[config.mk]
export PLATFORM = ihp-sg13g2
export DESIGN_NAME = noc_flit_injector
export DESIGN_NICKNAME = d
export VERILOG_FILES = /design/src/rtl/noc_flit_injector.sv
export SDC_FILE = /design/constraint.sdc
export NUM_CORES = 1
export LEC_CHECK = 0
export BUFFER_PORTS_ARGS = -buffer_cell sg13g2_buf_2
export CORE_MARGIN = 24
export CORE_UTILIZATION = 30
export DETAILED_ROUTE_END_ITERATION = 16
export GPL_TIMING_DRIVEN = 0
export SETUP_SLACK_MARGIN = 0.1
export SLEW_MARGIN = 20
export SYNTH_ARGS = -nofsm -noshare
export SYNTH_HDL_FRONTEND = slang
export SYNTH_SLANG_ARGS = --single-unit
[constraint.sdc]
create_clock -name clk -period 1.9 [get_ports clk]
set_input_delay 0.095 -clock clk [delete_from_list [all_inputs] [get_ports clk]]
set_output_delay 0.095 -clock clk [all_outputs]
set_load 0.01 [all_outputs]
[src/rtl/noc_flit_injector.sv]
// Directed NoC traffic initiator: sends a burst of sequence-numbered flits under
// valid/ready, checks the returning flits and reports sticky errors and counters.
module noc_flit_injector #(
  parameter int FLIT_W          = 64,
  parameter int MAX_OUTSTANDING = 4,
  parameter int TIMEOUT         = 20
) (
  input  logic              clk,
  input  logic              rst,
  input  logic              start,
  input  logic [15:0]       cfg_dest,
  input  logic [7:0]        cfg_count,
  output logic [FLIT_W-1:0] flit_out,
  output logic              valid_out,
  input  logic              ready_in,
  input  logic [FLIT_W-1:0] flit_in,
  input  logic              valid_in,
  output logic              busy,
  output logic              done,
  output logic              err_timeout,
  output logic              err_mismatch,
  output logic [7:0]        sent_cnt,
  output logic [7:0]        recv_cnt,
  output logic [7:0]        max_gap
);

  localparam logic [3:0] LP_MAX = 4'(MAX_OUTSTANDING);
  localparam logic [7:0] LP_TO  = 8'(TIMEOUT);

  typedef enum logic [1:0] {S_IDLE, S_SEND, S_DRAIN, S_DONE} state_t;

  state_t              r_state, w_state_nxt;
  logic [15:0]         r_dest, w_dest_nxt;
  logic [7:0]          r_count, w_count_nxt;
  logic [7:0]          r_sent, w_sent_nxt;
  logic [7:0]          r_recv, w_recv_nxt;
  logic [7:0]          r_wait, w_wait_nxt;
  logic [7:0]          r_gap, w_gap_nxt;
  logic [3:0]          r_out, w_out_nxt;
  logic                r_eto, w_eto_nxt;
  logic                r_emm, w_emm_nxt;
  logic                r_valid, w_valid_nxt;
  logic [FLIT_W-1:0]   r_flit, w_flit_nxt;
  logic                r_busy, r_done;

  logic w_active, w_fire, w_rx, w_bad, w_timeout;
  logic w_unused_hi;

  assign w_active  = (r_state == S_SEND) || (r_state == S_DRAIN);
  assign w_fire    = r_valid & ready_in;
  assign w_rx      = valid_in & w_active & (r_out != '0);
  assign w_bad     = (flit_in[15:0] != r_dest) || (flit_in[23:16] != r_recv) ||
                     (flit_in[31:24] != ~flit_in[23:16]);
  assign w_timeout = w_active & (r_out != '0) & ~w_rx & (r_wait == LP_TO);
  assign w_unused_hi = ^flit_in[FLIT_W-1:32];

  always_ff @(posedge clk or posedge rst) begin
    if (rst) r_state <= S_IDLE;
    else     r_state <= w_state_nxt;
  end

  always_comb begin
    w_state_nxt = r_state;
    w_dest_nxt  = r_dest;
    w_count_nxt = r_count;
    w_sent_nxt  = r_sent;
    w_recv_nxt  = r_recv;
    w_gap_nxt   = r_gap;
    w_out_nxt   = r_out;
    w_eto_nxt   = r_eto;
    w_emm_nxt   = r_emm;
    w_wait_nxt  = '0;
    w_valid_nxt = 1'b0;
    w_flit_nxt  = '0;

    if (w_fire) w_sent_nxt = r_sent + 8'd1;
    if (w_rx) begin
      w_recv_nxt = r_recv + 8'd1;
      if (w_bad) w_emm_nxt = 1'b1;
      if (r_wait > r_gap) w_gap_nxt = r_wait;
    end else if (valid_in) begin
      w_emm_nxt = 1'b1;
    end

    case ({w_fire, w_rx})
      2'b10:   w_out_nxt = r_out + 4'd1;
      2'b01:   w_out_nxt = r_out - 4'd1;
      default: w_out_nxt = r_out;
    endcase

    // Wait counts the cycle of a fresh send as 1 so a gap equals cycles since acceptance
    if (w_active && !w_rx && (w_out_nxt != '0)) w_wait_nxt = r_wait + 8'd1;
    if (w_timeout) w_eto_nxt = 1'b1;

    case (r_state)
      S_IDLE: begin
        if (start) begin
          if (cfg_count != '0) begin
            w_dest_nxt  = cfg_dest;
            w_count_nxt = cfg_count;
            w_sent_nxt  = '0;
            w_recv_nxt  = '0;
            w_gap_nxt   = '0;
            w_wait_nxt  = '0;
            w_out_nxt   = '0;
            w_eto_nxt   = 1'b0;
            w_emm_nxt   = valid_in;
            w_state_nxt = S_SEND;
          end else begin
            w_state_nxt = S_DONE;
          end
        end
      end
      S_SEND: begin
        if (w_timeout)                    w_state_nxt = S_DONE;
        else if (w_sent_nxt == r_count)   w_state_nxt = S_DRAIN;
      end
      S_DRAIN: begin
        if (w_timeout)                    w_state_nxt = S_DONE;
        else if (w_recv_nxt == r_count)   w_state_nxt = S_DONE;
      end
      S_DONE:  w_state_nxt = S_IDLE;
      default: w_state_nxt = S_IDLE;
    endcase

    w_valid_nxt = (w_state_nxt == S_SEND) && (w_out_nxt < LP_MAX) &&
                  (w_sent_nxt < w_count_nxt);
    if (w_valid_nxt) begin
      w_flit_nxt[15:0]  = w_dest_nxt;
      w_flit_nxt[23:16] = w_sent_nxt;
      w_flit_nxt[31:24] = ~w_sent_nxt;
    end
  end

  always_ff @(posedge clk or posedge rst) begin
    if (rst) begin
      r_dest  <= '0;
      r_count <= '0;
      r_sent  <= '0;
      r_recv  <= '0;
      r_wait  <= '0;
      r_gap   <= '0;
      r_out   <= '0;
      r_eto   <= 1'b0;
      r_emm   <= 1'b0;
      r_valid <= 1'b0;
      r_flit  <= '0;
      r_busy  <= 1'b0;
      r_done  <= 1'b0;
    end else begin
      r_dest  <= w_dest_nxt;
      r_count <= w_count_nxt;
      r_sent  <= w_sent_nxt;
      r_recv  <= w_recv_nxt;
      r_wait  <= w_wait_nxt;
      r_gap   <= w_gap_nxt;
      r_out   <= w_out_nxt;
      r_eto   <= w_eto_nxt;
      r_emm   <= w_emm_nxt;
      r_valid <= w_valid_nxt;
      r_flit  <= w_flit_nxt;
      r_busy  <= (w_state_nxt == S_SEND) || (w_state_nxt == S_DRAIN);
      r_done  <= (w_state_nxt == S_DONE);
    end
  end

  assign flit_out     = r_flit;
  assign valid_out    = r_valid;
  assign busy         = r_busy;
  assign done         = r_done;
  assign err_timeout  = r_eto;
  assign err_mismatch = r_emm;
  assign sent_cnt     = r_sent;
  assign recv_cnt     = r_recv;
  assign max_gap      = r_gap;

endmodule

==> results.toml, run 1 <==
[power]
finalPower_uw = 10300
p_leak_uw = 1.31
p_per_area_nw_per_um2 = 731
ir_drop_mv = 9.72

[sta]
relSlewSlack_pct = 87.3
finalWorstSetupSlack_ns = -0.153
setup_viol = 37
rsz0062_at_grt = "yes"
tightest_slew_ns = 0.319
drv_fanout = 1
slew_viol_final = 0
finalCritPeriodShare_pct = 108
hold_violations = 0
fin_crit_ns = 2.05
fmax_ghz = 0.487
fin_skew_ns = 0.00889
tns_ns = -4.16

[worst_hold_path]
min_path_type = "in2reg"

[critical_path]
path_cells = "buf_8 > and4_1 > buf_8 > buf_2 > xnor2_1 > a221oi_1 > buf_2 > or4_1 > a221oi_1 > buf_1 > nor4_2 > o21ai_1 > buf_4 > buf_16 > buf_16 > nor4_1"
crit_family = "buffers and inverters"
path_buf_inv = 8
cp_slowest_cell = "dfrbpq_2"
max_stage_delay_ns = 0.19
worstSetupEndpointType = "flip-flop"
worstSetupPathType = "reg2reg"
crit_fanout = 8
start_kind = "flip-flop"
worstPathArrival_ns = 2.20
cp.required_ns = 2.05

[placed_design]
dpl.hpwl_um = 21200
place.gp.congestion = 0.526
dp_slack_ns = -0.616
port_buffers = 120

[cts]
clock_sinks = 99
root_buffer = "buf_8"
cts-htree-levels = 4
cts_tree = "built"
cts_buffers = 17
clockBufferDepth = 2
clk_latency_ns = 0.30
path_clk_slew_ns = 0.03

[final_layout]
areaGrowthSynthToFinish_pct = 36.7
layout-drive-gt1-share_pct = 26.2
final_nets = 1005
diodes = 0
final_cell_mix = "buf_1, buf_2, dfrbpq_1"
final_common_cell = "buf_1"

[job]
cap_violations = 0

[status]
status = "complete, but fails checks"
violations = "fanout limit, setup timing"

[global_route]
grt_first_pass_wirelength_um = 40000
grt_usage_pct = 6.65
antenna_found_initial = 0
grt_pass1_vias = 5344
grt-ovfl-total = 0
grt_max_degree = 17

[floorplanning]
die_w_um = 233
placementRows = 48
ioPinCount = 186
initial_core_util_pct = 30.7
tap_cells = 0
die-area_um2 = 54400
die_h_um = 233
core_area_um2 = 33500

[synth]
yosysWarningCount = 1
ys_types = 36
avgSynthCellArea_um2 = 16.6
synthCells = 622
syn_area_um2 = 10300
yosysSeqAreaShare_pct = 47.1
synth-seq-cells = 99

[drt]
wl_per_cell_um = 29.7
drcViolationCount = 0
vias = 5208
via_per_inst = 5.63
drt_iter0_drc = 297
detail-route-antenna-nets = 0
routed_wl_um = 27500
firstDrtPassIters = 5
## Yosys cell counts (all sizes together)
master   n  area, um2
dfrbpq  99       4850
buf     86        824
nor2    73        530
mux2    33        599
nand3   33        299
o21ai   32        290
xor2    30        435
inv     28        154
nand2   26        196
xnor2   25        363
nor3    22        265
nor4    19        250
nand2b  16        145
a21oi   15        142
nand4   14        152
nor2b   13        118
and2    12        109
a22oi   11        119
a221oi   9        131
nand3b   9        114
and4     5       72.6
or2      4       36.3
or4      3       43.5
and3     2       25.4
a21o     1       12.7
or3      1       12.7
tielo    1       7.26
## layout make-up
| type | count | area [um2] |
|---|---|---|
| Fill cell | 2051 | 19500 |
| Sequential cell | 99 | 4860 |
| Multi-Input combinational cell | 408 | 4610 |
| Timing Repair Buffer | 240 | 2440 |
| Buffer | 86 | 945 |
| Clock buffer | 19 | 764 |
| Tie cell | 32 | 232 |
| Inverter | 28 | 156 |
| Clock inverter | 13 | 70.8 |
## power by group
group	switching, uW	internal [uW]
clock network	668	1290
logic	2050	2430
registers	190	3650
## final timing paths
| kind | depth (start not counted) | slack (ns) | end | from |
|---|---|---|---|---|
| setup / recovery | 16 | -0.15 | flit_out[23] | sent_cnt[1] |
| hold / removal | 2 | 0.01 | r_dest[0] | cfg_dest[0] |
| setup reg to reg | 16 | -0.15 | flit_out[23] | sent_cnt[1] |
| hold reg to reg | 2 | 0.29 | err_timeout | err_timeout |
| max in group asynchronous | 6 | 1.01 | max_gap[1] | rst |
| min in group asynchronous | 3 | 0.20 | r_count[2] | rst |
## metal layers
layer / vias up / part of all wire [%] / GRT usage (%) / routed length, um
Metal2: 2347 / 54 / 16.9 / 15000
Metal4: 4 / 2.8 / 0.0961 / 759
Metal3: 145 / 43 / 10.3 / 11800
Metal1: 2712 / - / - / -
Metal5: - / 0.047 / 0 / 13
## through the flow
step | area, um2 | hold WS [ns] | std cells | utilization, %
3_5_place_dp | 11900 | 0.286 | 808 | 35.5
6_report | 14100 | 0.0126 | 925 | 42.0
3_3_place_gp | 11600 | 0.281 | 773 | 34.7
4_1_cts | 13800 | 0.0000210 | 904 | 41.1
2_1_floorplan | 10600 | 0.208 | 653 | -
5_1_grt | 14100 | 0.00398 | 925 | 42.0
## registers in the layout, indices dropped and copies added (netlist names)
| register | count |
|---|---|
| flit_out | 32 |
| r_wait | 8 |
| r_dest | 16 |
| r_state | 2 |
| r_out | 4 |
| recv_cnt | 8 |
| max_gap | 8 |
| err_mismatch | 1 |
| sent_cnt | 8 |
| valid_out | 1 |
| done | 1 |
| r_count | 8 |
| err_timeout | 1 |
| busy | 1 |
## logic make-up (layout without fill, tap and decap cells)
family | after synthesis | count (layout) | synth area share, %
xor gates and xnor gates | 55 | 55 | 7.75
buffers and inverters | 114 | 386 | 9.50
DFF | 99 | 99 | 47.1
muxes | 33 | 33 | 5.82
AOI/OAI and AO/OA | 68 | 68 | 6.75
and+or+nand+nor | 252 | 252 | 23.0
other | 1 | 32 | 0.0705
## timing repair
action,4_1_cts,5_1_grt
endpoints found under the hold margin,7,2
resized for setup,77,22
hold buffers,7,2
endpoints found under the setup margin,59,53
pin swaps,30,7
setup buffers,57,19
(Power assumes the default switching activity.)
==> run 2: changes to the inputs <==
==> constraint.sdc (replaced) <==
create_clock -name clk -period 2.4 [get_ports clk]
set_input_delay 0.12 -clock clk [delete_from_list [all_inputs] [get_ports clk]]
set_output_delay 0.12 -clock clk [all_outputs]
set_load 0.01 [all_outputs]
==> run 2 against run 1 <==
Against the previous run:
- the flow finishes with violations (fanout limit)
- worst hold slack improved by 0.021 ns
- sequential power fell by 21%
- worst setup slack improved by 0.31 ns
- clock-buffer cell count fell by 2
- critical path depth fell by 2
- register-to-register slack improved by 0.31 ns
- critical path type unchanged
- highest routed layer unchanged
==> results.toml, run 2 (synthesis results as in run 1) <==
[status]
status = "complete, but fails checks"
violations = "fanout limit"

[critical_path]
max_stage_delay_ns = 0.24
worstPathArrival_ns = 2.43
cp.required_ns = 2.58
crit_end = "flit_out[11]"
reg2reg_from = "sent_cnt[2]"
path_cells = "buf_2 > buf_1 > and2_1 > and4_1 > buf_2 > mux2_1 > or4_1 > a221oi_1 > nor4_2 > o21ai_1 > buf_4 > buf_8 > buf_1 > nor2_1"
worstSetupEndpointType = "flip-flop"
r2r_slack_ns = 0.16
r2r_end = "flit_out[11]"
crit_fanout = 8
crit_family = "buffers and inverters"
start_kind = "flip-flop"
worstSetupPathType = "reg2reg"
path_buf_inv = 6
path_depth = 14
ff2ff_path_depth = 14
crit_start = "sent_cnt[2]"
cp_slowest_cell = "a221oi_1"

[cts]
cts_tree = "built"
cts-htree-levels = 4
clock_sinks = 99
clockBufferDepth = 2
path_clk_slew_ns = 0.03
clk_latency_ns = 0.31
cts_buffers = 17
root_buffer = "buf_8"

[global_route]
grt_pass1_vias = 5011
antenna_found_initial = 0
grt_usage_pct = 6.35
grt-ovfl-total = 0
grt_max_degree = 17
grt_first_pass_wirelength_um = 37700

[floorplanning]
die_h_um = 233
placementRows = 48
ioPinCount = 186
core_area_um2 = 33500
die-area_um2 = 54400
die_w_um = 233
initial_core_util_pct = 30.7
tap_cells = 0

[worst_hold_path]
min_path_type = "in2reg"
whs_path_depth = 3

[drt]
firstDrtPassIters = 4
wl_metal3_um = 11200
metal4WireLength_um = 708
detail-route-antenna-nets = 0
drt-metal2-wl_um = 14100
drt_iter0_drc = 318
via_per_inst = 5.68
routed_wl_um = 26000
wl_per_cell_um = 30.1
vias = 4911
drcViolationCount = 0

[job]
cap_violations = 0

[sta]
holdWs_ns = 0.0336
relSlewSlack_pct = 88.7
fin_skew_ns = 0.0108
slew_viol_final = 0
drv_fanout = 1
tightest_slew_ns = 0.283
setup_viol = 0
rsz0062_at_grt = "no"
finalCritPeriodShare_pct = 93.4
fmax_ghz = 0.446
fin_crit_ns = 2.24
finalWorstSetupSlack_ns = 0.158
hold_violations = 0

[power]
clockPowerShare_pct = 21.4
p_leak_uw = 1.36
p_sw_uw = 2050
seqPwrFrac_pct = 42.3
swShare_pct = 28.7
ir_drop_mv = 5.14
power_frac_comb_pct = 36.3
p_per_area_nw_per_um2 = 548
p_int_uw = 5090

[final_layout]
diodes = 0
layout-drive-gt1-share_pct = 21.8
fillers = 2113
largest_register_ffs = 32
fin_util_pct = 38.9
final_common_cell = "buf_2"
final_cell_mix = "buf_2, buf_1, dfrbpq_1"
areaGrowthSynthToFinish_pct = 26.6
final_nets = 946

[placed_design]
port_buffers = 120
dpl.hpwl_um = 21100
dp_slack_ns = -0.118
place.gp.congestion = 0.520
## run 2: cell types whose count changed in the layout (fill, tap and decap cells not counted), sizes merged
cell         previous run  this run
dlygate4sd3             9        12
buf                   336       272
## run 2: power groups by stage
stage               combinational (uW)  sequential [uW]  clock (uW)
floorplan                         1720             3060           0
global placement                  2350             3050           0
detailed placement                2500             3040           0
CTS                               2540             3020        1560
global route                      2850             3050        1630
finish                            2590             3020        1520
## run 2: metrics by stage
step,TNS (ns),cell area (um2),power [uW],std cells
2_1_floorplan,0,10500,4780,653
3_3_place_gp,-40.49,11600,5400,773
3_5_place_dp,-0.800,11900,5540,809
4_1_cts,0,12800,7120,845
5_1_grt,0,13000,7530,864
6_report,0,13000,7140,864
## run 2: worst register-to-register path, stage delays in order (launching register included)
cell	delay [ns]
dfrbpq_1	0.18
buf_2	0.07
buf_1	0.15
and2_1	0.16
and4_1	0.17
buf_2	0.10
mux2_1	0.17
or4_1	0.22
a221oi_1	0.24
nor4_2	0.10
o21ai_1	0.06
buf_4	0.15
buf_8	0.09
buf_1	0.18
nor2_1	0.08
## run 2: timing repair
| action | CTS | global route |
|---|---|---|
| hold buffers | 0 | 12 |
| setup endpoints to repair | 19 | 31 |
| endpoints found under the hold margin | 0 | 12 |
| setup buffers | 6 | 7 |
| gates resized for setup | 6 | 7 |
| pin swaps | 4 | 5 |
## run 2: layout make-up
| class | count | area [um2] | area share (%) |
|---|---|---|---|
| clock inverter | 13 | 70.8 | 0.543 |
| buffer | 86 | 826 | 6.33 |
| tie | 32 | 232 | 1.78 |
| timing repair buffer | 181 | 1670 | 12.8 |
| sequential | 99 | 4850 | 37.2 |
| multi-input combinational | 408 | 4490 | 34.4 |
| inverter | 28 | 154 | 1.18 |
| clock buffer | 17 | 749 | 5.75 |
## run 2: worst min path at each step
stage            startpoint     endpoint  slack (ns)
6_report       cfg_count[0]   r_count[0]        0.03
5_1_grt         cfg_dest[0]    r_dest[0]      0.0007
4_1_cts         cfg_dest[1]    r_dest[1]       0.004
3_5_place_dp    err_timeout  err_timeout        0.28
3_3_place_gp    err_timeout  err_timeout        0.28
2_1_floorplan  cfg_count[3]   r_count[3]        0.23
## run 2: layer usage
metal   track usage, %  up-vias  part of all wire, %
Metal5               0        -                0.038
Metal4           0.248        4                  2.7
Metal3            9.90      112                   43
Metal2            15.9     2209                   54
Metal1               -     2586                    -
==> run 3: changes to the inputs <==
--- a/config.mk
+++ b/config.mk
@@ -7,9 +7,10 @@
 export LEC_CHECK = 0
 export BUFFER_PORTS_ARGS = -buffer_cell sg13g2_buf_2
 export CORE_MARGIN = 24
-export CORE_UTILIZATION = 30
+export CORE_UTILIZATION = 45
 export DETAILED_ROUTE_END_ITERATION = 16
 export GPL_TIMING_DRIVEN = 0
+export PLACE_DENSITY = 0.71
 export SETUP_SLACK_MARGIN = 0.1
 export SLEW_MARGIN = 20
 export SYNTH_ARGS = -nofsm -noshare
==> run 3 against run 2 <==
Against the previous run:
- the run still ends with fanout limit unresolved
- wire length is 3.8% lower
- combinational power about the same
- worst hold slack lost 0.0013 ns
- power up 0.11%
- fmax grew 4.2%
- worst setup slack better by 0.091 ns
- sequential power about the same
- first-iteration DRC count rose by 14%
==> results.toml, run 3 (synthesis results as in run 1) <==
[drt]
wl_metal3_um = 11300
wl_per_cell_um = 29.3
drt_iter0_drc = 363
drt-metal2-wl_um = 12700
metal4WireLength_um = 1040
via_per_inst = 5.91
routed_wl_um = 25000
vias = 5050
drcViolationCount = 0
firstDrtPassIters = 4
detail-route-antenna-nets = 0
routed.top_layer = "Metal5"

[global_route]
grt_pass1_vias = 5034
grt_first_pass_wirelength_um = 36600
antenna_found_initial = 0
grt_usage_pct = 8.32
grt_max_degree = 17
grt-ovfl-total = 0

[floorplanning]
tap_cells = 0
ioPinCount = 186
core_area_um2 = 22300
initial_core_util_pct = 46.2
placementRows = 39
die-area_um2 = 39700
die_w_um = 199
die_h_um = 199

[critical_path]
cp_slowest_cell = "or4_1"
cp_common_cell = "buf_2"
worstSetupPathType = "reg2reg"
path_cells = "buf_2 > nor4_2 > buf_2 > nor4_2 > buf_2 > nand2_2 > mux2_1 > or4_1 > o21ai_1 > buf_4 > nand2_2 > buf_8 > buf_2 > buf_16 > buf_4 > nor3_2"
worstPathArrival_ns = 2.32
max_stage_delay_ns = 0.20
cp.required_ns = 2.57
crit_family = "buffers and inverters"
worstSetupEndpointType = "flip-flop"
start_kind = "flip-flop"
path_buf_inv = 8
crit_fanout = 8

[power]
finalPower_uw = 7150
ir_drop_mv = 11.5
p_per_area_nw_per_um2 = 556
p_leak_uw = 0.669

[final_layout]
final_cell_mix = "buf_2, buf_1, dfrbpq_1"
largest_register_ffs = 32
areaGrowthSynthToFinish_pct = 24.9
final_common_cell = "buf_2"
final_cells = 854
fillers = 1205
diodes = 0
layout-drive-gt1-share_pct = 22.4
final_nets = 936

[sta]
tightest_slew_ns = 0.343
fin_crit_ns = 2.15
setup_viol = 0
slew_viol_final = 0
tns_ns = 0
drv_fanout = 1
finalWorstSetupSlack_ns = 0.248
finalCritPeriodShare_pct = 89.7
relSlewSlack_pct = 86.3
rsz0062_at_grt = "no"
hold_violations = 0
fin_skew_ns = 0.00565
fmax_ghz = 0.465

[placed_design]
placed_cells = 809
place.gp.congestion = 0.570
dpl.hpwl_um = 20300
dp_slack_ns = -0.0754
port_buffers = 120

[cts]
cts-hold-fix-buffers = 0
cts_buffers = 17
path_clk_slew_ns = 0.03
cts-htree-levels = 4
clk_latency_ns = 0.30
root_buffer = "buf_8"
clock_sinks = 99
clockBufferDepth = 2
cts_tree = "built"

[job]
cap_violations = 0

[worst_hold_path]
min_path_type = "in2reg"

[status]
violations = "fanout limit"
status = "complete, but fails checks"
[run 3: cell count changes in the layout (fill, tap and decap cells not counted), sizes merged]
cell and change:
dlygate4sd3 -12, buf +2
[run 3: path summary, 6_finish.rpt]
path | end | slack, ns | startpoint | cells after the start
min | r_dest[7] | 0.03 | cfg_dest[7] | 2
max | flit_out[21] | 0.25 | r_out[0] | 16
max reg2reg | flit_out[21] | 0.25 | r_out[0] | 16
min reg2reg | err_timeout | 0.29 | err_timeout | 2
max in group asynchronous | r_wait[2] | 1.61 | rst | 5
min in group asynchronous | r_count[3] | 0.24 | rst | 3
[run 3: area by class of cell]
cell class                      count  area (um2)  share of cell area (%)
Tie cell                           32         232                    1.81
Timing Repair Buffer              171        1490                    11.6
Buffer                             86         826                    6.42
Sequential cell                    99        4850                    37.7
Inverter                           28         154                    1.20
Clock buffer                       17         749                    5.83
Clock inverter                     13        70.8                   0.550
Multi-Input combinational cell    408        4490                    34.9
[run 3: repair_timing]
action,CTS,global route
setup buffers,5,10
gates resized for setup,5,12
pin swaps,3,7
endpoints found under the setup margin,20,32
cloned,0,0
[run 3: through the flow]
stage / utilization, % / hold WS [ns] / instance area (um2)
2_1_floorplan: - / 0.233 / 10500
3_3_place_gp: 52.1 / 0.281 / 11600
3_5_place_dp: 53.3 / 0.284 / 11900
4_1_cts: 57.2 / 0.0116 / 12700
5_1_grt: 57.7 / 0.00430 / 12900
6_report: 57.7 / 0.0323 / 12900
[run 3: worst reg2reg max path, stage delays in order, from the launching register on]
cell	delay, ns
dfrbpq_1	0.17
buf_2	0.11
nor4_2	0.18
buf_2	0.15
nor4_2	0.04
buf_2	0.11
nand2_2	0.05
mux2_1	0.16
or4_1	0.20
o21ai_1	0.11
buf_4	0.14
nand2_2	0.06
buf_8	0.08
buf_2	0.14
buf_16	0.11
buf_4	0.11
nor3_2	0.10
[run 3: routing by layer]
metal / GRT usage (%) / up-vias
Metal4: 0 / 4
Metal5: 0 / -
Metal2: 20.6 / 2313
Metal1: - / 2577
Metal3: 13.4 / 156
[run 3: power breakdown]
| group | switching [uW] | internal [uW] | total [uW] |
|---|---|---|---|
| clock network | 510 | 1010 | 1520 |
| registers | 153 | 2880 | 3030 |
| logic | 1390 | 1200 | 2590 |
| total | 2050 | 5090 | 7150 |
